`src/rtl/bist_ctrl.sv`:
```
// Logic BIST controller: an LFSR drives patterns into the CUT and a MISR compacts
// the responses. The final signature is compared against a golden value.
module bist_ctrl #(
    parameter int             W         = 8,
    parameter int             SW        = 16,
    parameter int             N_PAT     = 255,
    parameter logic [W-1:0]   LFSR_POLY = 8'hB8,
    parameter logic [W-1:0]   LFSR_SEED = '1,
    parameter logic [SW-1:0]  MISR_POLY = 16'h1021,
    parameter logic [SW-1:0]  MISR_SEED = '0,
    localparam int            CW        = $clog2(N_PAT + 1)
) (
    input  logic          clk,
    input  logic          rst_n,
    input  logic          start,
    input  logic          abort,
    input  logic [SW-1:0] golden,
    input  logic [SW-1:0] cut_resp,
    output logic [W-1:0]  pattern,
    output logic [SW-1:0] signature,
    output logic [CW-1:0] pat_cnt,
    output logic          busy,
    output logic          done,
    output logic          pass
);

    // An all-zero seed would lock the LFSR, so it is replaced by 1.
    localparam logic [W-1:0]  SEED = (LFSR_SEED == '0) ? W'(1) : LFSR_SEED;
    localparam logic [CW-1:0] LAST = CW'(N_PAT - 1);
    localparam logic [CW-1:0] MAXC = CW'(N_PAT);

    typedef enum logic [2:0] {
        IDLE,
        INIT,
        RUN,
        CMP,
        DONE
    } state_t;

    state_t        state, state_nxt;
    logic [W-1:0]  lfsr, lfsr_nxt;
    logic [SW-1:0] misr, misr_nxt, misr_step;
    logic [CW-1:0] cnt, cnt_nxt;
    logic          pass_q, pass_nxt;

    assign misr_step = ({misr[SW-2:0], 1'b0} ^ (misr[SW-1] ? MISR_POLY : '0)) ^ cut_resp;

    always_ff @(posedge clk) begin
        if (!rst_n) begin
            state  <= IDLE;
            lfsr   <= SEED;
            misr   <= MISR_SEED;
            cnt    <= '0;
            pass_q <= 1'b0;
        end else begin
            state  <= state_nxt;
            lfsr   <= lfsr_nxt;
            misr   <= misr_nxt;
            cnt    <= cnt_nxt;
            pass_q <= pass_nxt;
        end
    end

    always_comb begin
        state_nxt = state;
        lfsr_nxt  = lfsr;
        misr_nxt  = misr;
        cnt_nxt   = cnt;
        pass_nxt  = pass_q;
        if (abort) begin
            state_nxt = IDLE;
            pass_nxt  = 1'b0;
        end else begin
            unique case (state)
                IDLE: begin
                    if (start) state_nxt = INIT;
                end
                INIT: begin
                    lfsr_nxt  = SEED;
                    misr_nxt  = MISR_SEED;
                    cnt_nxt   = '0;
                    pass_nxt  = 1'b0;
                    state_nxt = RUN;
                end
                RUN: begin
                    lfsr_nxt = {lfsr[W-2:0], ^(lfsr & LFSR_POLY)};
                    misr_nxt = misr_step;
                    if (cnt != MAXC) cnt_nxt = cnt + CW'(1);
                    if (cnt == LAST) state_nxt = CMP;
                end
                CMP: begin
                    pass_nxt  = (misr == golden);
                    state_nxt = DONE;
                end
                DONE: begin
                    if (start) state_nxt = INIT;
                end
                default: state_nxt = IDLE;
            endcase
        end
    end

    assign pattern   = lfsr;
    assign signature = misr;
    assign pat_cnt   = cnt;
    assign busy      = (state == INIT) || (state == RUN) || (state == CMP);
    assign done      = (state == DONE);
    assign pass      = pass_q;

endmodule

```
`config.mk`:
```
export PLATFORM = ihp-sg13g2
export DESIGN_NAME = bist_ctrl
export DESIGN_NICKNAME = d
export VERILOG_FILES = /design/src/rtl/bist_ctrl.sv
export SDC_FILE = /design/constraint.sdc
export NUM_CORES = 1
export LEC_CHECK = 0
export BUFFER_PORTS_ARGS = -buffer_cell sg13g2_buf_4
export CAP_MARGIN = 30
export CORE_UTILIZATION = 49
export DETAILED_ROUTE_END_ITERATION = 10
export PLACE_DENSITY = 0.77
export SETUP_SLACK_MARGIN = 0.05
export SYNTH_ARGS = -nofsm -noshare
export SYNTH_HDL_FRONTEND = slang
export SYNTH_SLANG_ARGS = --single-unit
```
`constraint.sdc`:
```
create_clock -name clk -period 1.5 [get_ports clk]
set_clock_uncertainty 0.15 [all_clocks]
set_input_delay 0.075 -clock clk [delete_from_list [all_inputs] [get_ports clk]]
set_output_delay 0.075 -clock clk [all_outputs]
set_load 0.02 [all_outputs]
```
==> impl_metrics.toml, run 1 <==
[clock_tree]
clkTransAtPathRegs_ns = 0.04
cts_repair_resize_count = 0
cts-buffers-inserted = 9
cts_tree = "done"
cts_root_buf = "sg13g2_buf_4"
cts.htree.levels = 3
cts_num_sinks = 36
clockBufferDepth = 2
clk-insertion-delay-late_ns = 0.22

[worst_setup_path]
crit_arrival_ns = 1.29
timing.critical_path.fanout_max = 8
path_common_cell = "sg13g2_or2_1"
crit_slowest_cell = "sg13g2_dfrbpq_1"
timing.critical_path.from_type = "flop"
ws_path_type = "reg2reg"
crit_path_max_incr_delay_ns = 0.25
cp_cell_sequence = "xnor2_1, or2_1, buf_1, a22oi_1, or2_1"
cp-end-kind = "flop"
crit_buf_inv = 1
critPathRequiredTime_ns = 1.46
cpLargestDelayFamily = "simple AND/OR/NAND/NOR gates"

[sta]
setup-violations-final = 0
timing.max_slew.rel_slack_pct = 86.2
slack_of_the_critical_path_ns = 0.169
max_clock_freq_mhz = 751
period_minus_slack_ns = 1.33
finalMaxSlewViolations = 0
timing.final.crit_share_pct = 88.7
finalSetupTns_ns = 0
rsz_0062_raised_after_global_routing = "no"
drv_fanout = 0
worst-slew-pin-transition_ns = 0.347
final_hold_viol_count = 0
finalHoldWorstSlack_ns = 0.0120

[final_layout]
final_layout_size_suffix_gt1_share_pct = 22.0
multi_input_area_um2 = 1840
nFillCells = 349
final-instance-count-excl-fill = 373
area_growth_syn_to_layout_pct = 44.9
final_util_pct = 75.6
area.sequential_um2 = 1760
diodes = 0
num-nets-final = 407

[detailed_routing]
first_pass_iters = 5
detail_route.wirelength_um = 8740
route.antenna.remaining_nets = 0
routed_wire_length_per_instance_um = 23.4
post-route-drc-count = 0
routed-via-count = 2034
viasPerCell = 5.45
detailedRoute.firstIterationViolations = 55

[global_route]
antenna_found_initial = 0
grt_start_max_net_pins = 9
number_of_global_route_vias_before_repair = 2059
grt_overflow = 0
grt_util_all_layers_pct = 8.15
wire_length_of_the_first_global_routing_pass_um = 13800

[min_path]
hp-class = "in2reg"

[floorplanning]
chipWidth_um = 123
floorplan.initialDensity_pct = 52.2
core_region_area_um2 = 7260
floorplan.tapcells = 0
design.die.area_um2 = 15100
io-pin-count = 71
die_height_um = 123
std_cell_rows = 22

[yosys]
synthesis.area_um2 = 3790
synthDominantCellAreaShare_pct = 46.5
synthesis.area_per_instance_um2 = 16.4
yosys.area.top_type = "sg13g2_dfrbpq_1"
post_synthesis_register_bit_count = 36
synth.yosys.seq_area_share_pct = 46.5
ys.flop_type = "sg13g2_dfrbpq_1"
yosysUniqueCellTypes = 26
synth_area_leaders = "sg13g2_dfrbpq_1 47%, sg13g2_xnor2_1 8.8%, sg13g2_a21oi_1 6.0%, sg13g2_xor2_1 5.7%, sg13g2_nor4_1 5.5%"
synth_cells = 231
synth_most_common_cell = "sg13g2_dfrbpq_1"
synth.cells.most_frequent = "36 x sg13g2_dfrbpq_1, 25 x sg13g2_a21oi_1, 25 x sg13g2_nor2_1"
yosysWarningCount = 1

[placement]
place_congestion = 0.508
port_buffers = 70
place_inst = 341
preCtsSetupSlack_ns = 0.196
dp_hpwl_um = 6770

[power_and_ir_drop]
vdd_drop_max_mv = 2.17
power_density_nw_per_um2 = 355
static-leakage-power_uw = 0.146

[outcome]
result_of_the_run = "finished clean"

[flow_run]
timing.max_cap.violations = 0
==> flip-flops by register name (all words and copies together), names as in the netlist <==
signal / count
pattern: 8
pat_cnt: 8
signature: 16
state: 3
pass: 1
==> where the power goes <==
group / switching, µW / total, µW / internal (µW)
sequential: 10.6 / 1300 / 1290
clock: 216 / 444 / 227
combinational: 90.2 / 209 / 119
==> metrics by stage <==
stage	area (µm²)	total power (µW)
after floorplan	4040	1400
after global placement	5030	1480
after detailed placement	5030	1480
after CTS	5490	1960
after global routing	5490	2020
final	5490	1950
==> layout make-up <==
| cell class | count | share of cell area, % |
|---|---|---|
| clock buffers | 9 | 2.38 |
| clock inverters | 4 | 0.396 |
| repair buffers | 107 | 26.5 |
| flip-flops and latches | 36 | 32.1 |
| tie cells | 36 | 4.76 |
| multi-input cells | 178 | 33.5 |
| inverters | 3 | 0.297 |
==> routing by layer <==
layer	wire length [µm]	track usage (%)	up-vias
Metal1	-	-	1080
Metal2	5140	23.2	907
Metal3	3400	11.0	47
Metal4	194	0	0
Metal5	0	0	-
==> what timing repair did <==
| item | 4_1_cts | 5_1_grt |
|---|---|---|
| hold endpoints to repair | 17 | 0 |
| setup buffers | 0 | 0 |
| hold buffers | 19 | 0 |
==> cell usage in the layout, fill, tap and decap left out <==
cell type / instances
sg13g2_buf_4: 79
sg13g2_dfrbpq_1: 36
sg13g2_tiehi: 36
sg13g2_nor2_1: 25
sg13g2_a21oi_1: 25
sg13g2_xnor2_1: 23
sg13g2_nand2_1: 20
sg13g2_nor4_1: 19
sg13g2_dlygate4sd3_1: 19
sg13g2_buf_1: 18
sg13g2_xor2_1: 15
sg13g2_nand3_1: 11
sg13g2_inv_1: 7
sg13g2_nor3_1: 7
sg13g2_o21ai_1: 6
sg13g2_or2_1: 4
sg13g2_a22oi_1: 4
sg13g2_and2_1: 4
sg13g2_nand2b_1: 3
sg13g2_nand4_1: 3
sg13g2_nor4_2: 3
sg13g2_nand3b_1: 2
sg13g2_nor2b_1: 2
sg13g2_and3_1: 1
sg13g2_and4_1: 1
==> worst min-delay path, stage by stage <==
cell	delay (ns)
sg13g2_buf_4	0.06
sg13g2_inv_1	0.08
sg13g2_nor2_1	0.07
sg13g2_and3_1	0.08
==> path summary, 6_finish.rpt <==
path                            startpoint          to  slack [ns]  cells past startpoint
worst max-delay path              state[1]  pattern[0]        0.17                      5
worst min-delay path                 rst_n  pat_cnt[6]        0.01                      4
worst max register to register    state[1]  pattern[0]        0.17                      5
worst min register to register        pass        pass        0.15                      2
==> kinds of logic (layout without fill, tap and decap cells) <==
| family | after synthesis | count (layout) | share of synthesized area, % |
|---|---|---|---|
| simple gates | 105 | 105 | 25.5 |
| xor+xnor | 38 | 38 | 14.6 |
| flops | 36 | 36 | 46.5 |
| compound gates | 35 | 35 | 8.57 |
| buf+inv | 16 | 123 | 4.69 |
| other cells | 1 | 36 | 0.191 |
Note: power is estimated with default switching activity, not from simulation.
==> inputs of run 2 (changes only) <==
--- a/config.mk
+++ b/config.mk
@@ -5,6 +5,7 @@
 export SDC_FILE = /design/constraint.sdc
 export NUM_CORES = 1
 export LEC_CHECK = 0
+export ABC_AREA = 1
 export BUFFER_PORTS_ARGS = -buffer_cell sg13g2_buf_4
 export CAP_MARGIN = 30
 export CORE_UTILIZATION = 49
==> impl_metrics.toml, run 2 <==
[placement]
dp_hpwl_um = 6680
place_congestion = 0.495
port_buffers = 70

[sta]
finalSetupTns_ns = 0
finalHoldWorstSlack_ns = 0.0141
finalMaxSlewViolations = 0
worst-slew-pin-transition_ns = 0.178
rsz_0062_raised_after_global_routing = "yes"
timing.max_slew.rel_slack_pct = 92.9
timing.final.crit_share_pct = 89.9
drv_fanout = 0
final_hold_viol_count = 0
setup-violations-final = 0
max_clock_freq_mhz = 741
period_minus_slack_ns = 1.35

[final_layout]
largest_reg_flops = 16
diodes = 0
mostFrequentLayoutCell = "sg13g2_buf_4"
most_used_cells_in_the_layout_excluding_fill_and_tap_cells = "80 x sg13g2_buf_4, 46 x sg13g2_nand2_1, 38 x sg13g2_o21ai_1, 36 x sg13g2_dfrbpq_1, 36 x sg13g2_tiehi"
area.sequential_um2 = 1760
final_layout_size_suffix_gt1_share_pct = 24.3
nFillCells = 382
area_growth_syn_to_layout_pct = 43.4
num-nets-final = 442
multi_input_area_um2 = 1920

[detailed_routing]
routed_wire_length_per_instance_um = 20.5
top_signal_layer_used = "Metal4"
route.antenna.remaining_nets = 0
wl_metal3_um = 3450
post-route-drc-count = 0
detailedRoute.firstIterationViolations = 72
routed-via-count = 2065
metal4_length_um = 69
detail_route.wirelength_um = 8360
viasPerCell = 5.06
wirelength_metal2_um = 4840
first_pass_iters = 4

[clock_tree]
cts.repair_timing.setup_buffer_count = 0
clk-insertion-delay-late_ns = 0.23
clkTransAtPathRegs_ns = 0.04
cts-buffers-inserted = 9
cts.htree.levels = 3
cts_num_sinks = 36
cts_root_buf = "sg13g2_buf_4"
cts_tree = "done"
clockBufferDepth = 2

[yosys]
synthesis.area_um2 = 3890
synth.cells.most_frequent = "46 x sg13g2_nand2_1, 38 x sg13g2_o21ai_1, 36 x sg13g2_dfrbpq_1"
yosysWarningCount = 1
ys.flop_type = "sg13g2_dfrbpq_1"
synth_most_common_cell = "sg13g2_nand2_1"
synthDominantCellAreaShare_pct = 45.4
yosys.area.top_type = "sg13g2_dfrbpq_1"
synth_cells = 269
synth_area_leaders = "sg13g2_dfrbpq_1 45%, sg13g2_o21ai_1 8.9%, sg13g2_nand2_1 8.6%, sg13g2_a21oi_1 5.8%, sg13g2_nor2b_1 4.7%"
synth.yosys.seq_area_share_pct = 45.4
synthesis.area_per_instance_um2 = 14.5
yosysUniqueCellTypes = 22
post_synthesis_register_bit_count = 36

[flow_run]
timing.max_cap.violations = 0

[power_and_ir_drop]
vdd_drop_max_mv = 8.27
p_sw_share_pct = 18.2
clock_network_fraction_of_total_power_pct = 21.8
power.switching_uw = 376
power_density_nw_per_um2 = 371
static-leakage-power_uw = 0.171
power_frac_comb_pct = 13.4
sequentialPowerShare_pct = 64.8
finalPower_uw = 2070
cellInternalPower_uw = 1690

[worst_setup_path]
timing.reg2reg.worst_path_depth = 8
critical_path.reg2reg.startpoint = "state[0]"
crit_arrival_ns = 1.31
critPathRequiredTime_ns = 1.46
timing.reg2reg.setup_slack_ns = 0.15
cp-end-kind = "flop"
timing.critical_path.fanout_max = 8
regToRegEndpoint = "signature[6]"
ws_path_type = "reg2reg"
timing.critical_path.from_type = "flop"

[global_route]
grt_util_all_layers_pct = 7.77
antenna_found_initial = 0
wire_length_of_the_first_global_routing_pass_um = 13500
grt_overflow = 0
number_of_global_route_vias_before_repair = 2137
grt_start_max_net_pins = 9

[outcome]
result_of_the_run = "finished clean"

[min_path]
hold_path_depth = 5
min_delay_worst_endpoint = "signature[4]"
hp-class = "in2reg"
worstHoldStart = "cut_resp[4]"

[floorplanning]
floorplan.initialDensity_pct = 50.4
core_region_area_um2 = 7720
floorplan.tapcells = 0
design.die.area_um2 = 15400
std_cell_rows = 23
io-pin-count = 71
die_height_um = 124
chipWidth_um = 124
## run 2: cell types whose count changed after synthesis, sizes merged, moves of 4 or more
cell / before / now
o21ai: 6 / 38
or2: 4 / 0
xnor2: 23 / 6
a21oi: 25 / 31
a22oi: 4 / 0
nand2: 20 / 48
nor2b: 2 / 20
nand2b: 3 / 11
inv: 3 / 14
nor4: 22 / 0
## run 2: worst max-delay path: stages, from the launching register on
cell and delay [ns]:
sg13g2_dfrbpq_1 0.24, sg13g2_nor2_2 0.07, sg13g2_nor2_2 0.07, sg13g2_nand2_2 0.06
sg13g2_nor2_2 0.13, sg13g2_buf_1 0.19, sg13g2_buf_2 0.16, sg13g2_o21ai_1 0.07
sg13g2_a21oi_1 0.07
## run 2: timing repair
action	4_1_cts	5_1_grt
endpoints found under the setup margin	1	18
resized for setup	1	4
endpoints found under the hold margin	25	0
hold buffers	15	0
pin swaps	0	0
## run 2: cell families (layout without fill, tap and decap cells)
kind of cell	after synthesis	after routing	synth area share (%)
compound gates	69	69	16.9
xor+xnor	18	18	6.72
buf+inv	24	128	5.13
flops	36	36	45.4
other cells	1	36	0.187
simple gates	121	121	25.7
## run 2: final cells by class
cell class              instances  share of cell area (%)
repair buffers                101                    25.0
clock inverters                 4                   0.390
multi-input cells             208                    34.4
inverters                      14                    1.59
flip-flops and latches         36                    31.6
tie cells                      36                    4.69
clock buffers                   9                    2.34
## run 2: power groups by stage
stage	clock, µW	sequential [µW]	combinational [µW]
floorplan	0	1370	116
global placement	0	1360	243
detailed placement	0	1360	250
CTS	463	1340	276
global route	504	1340	303
finish	451	1340	277
## run 2: metrics by stage
stage                     area, µm²  instances  setup WS (ns)  utilization, %
final                          5580        408          0.151            72.2
after global routing           5580        408         0.0457            72.2
after CTS                      5560        408          0.106            72.1
after detailed placement       5170        380         0.0776            66.9
after global placement         5170        380          0.162            66.9
after floorplan                4140        304          0.270               -
## run 2: worst max-delay path by stage
stage	start	to	slack (ns)	cells after the start
after floorplan	state[0]	pat_cnt[0]	0.27	10
after global placement	state[0]	signature[2]	0.16	8
after detailed placement	state[0]	signature[3]	0.08	8
after CTS	state[0]	signature[6]	0.11	8
after global routing	state[0]	signature[6]	0.05	8
final	state[0]	signature[6]	0.15	8
## run 2: routing by layer
metal,up-vias,track usage [%]
Metal5,-,0
Metal4,0,0
Metal3,18,11.3
Metal2,893,21.0
Metal1,1154,-
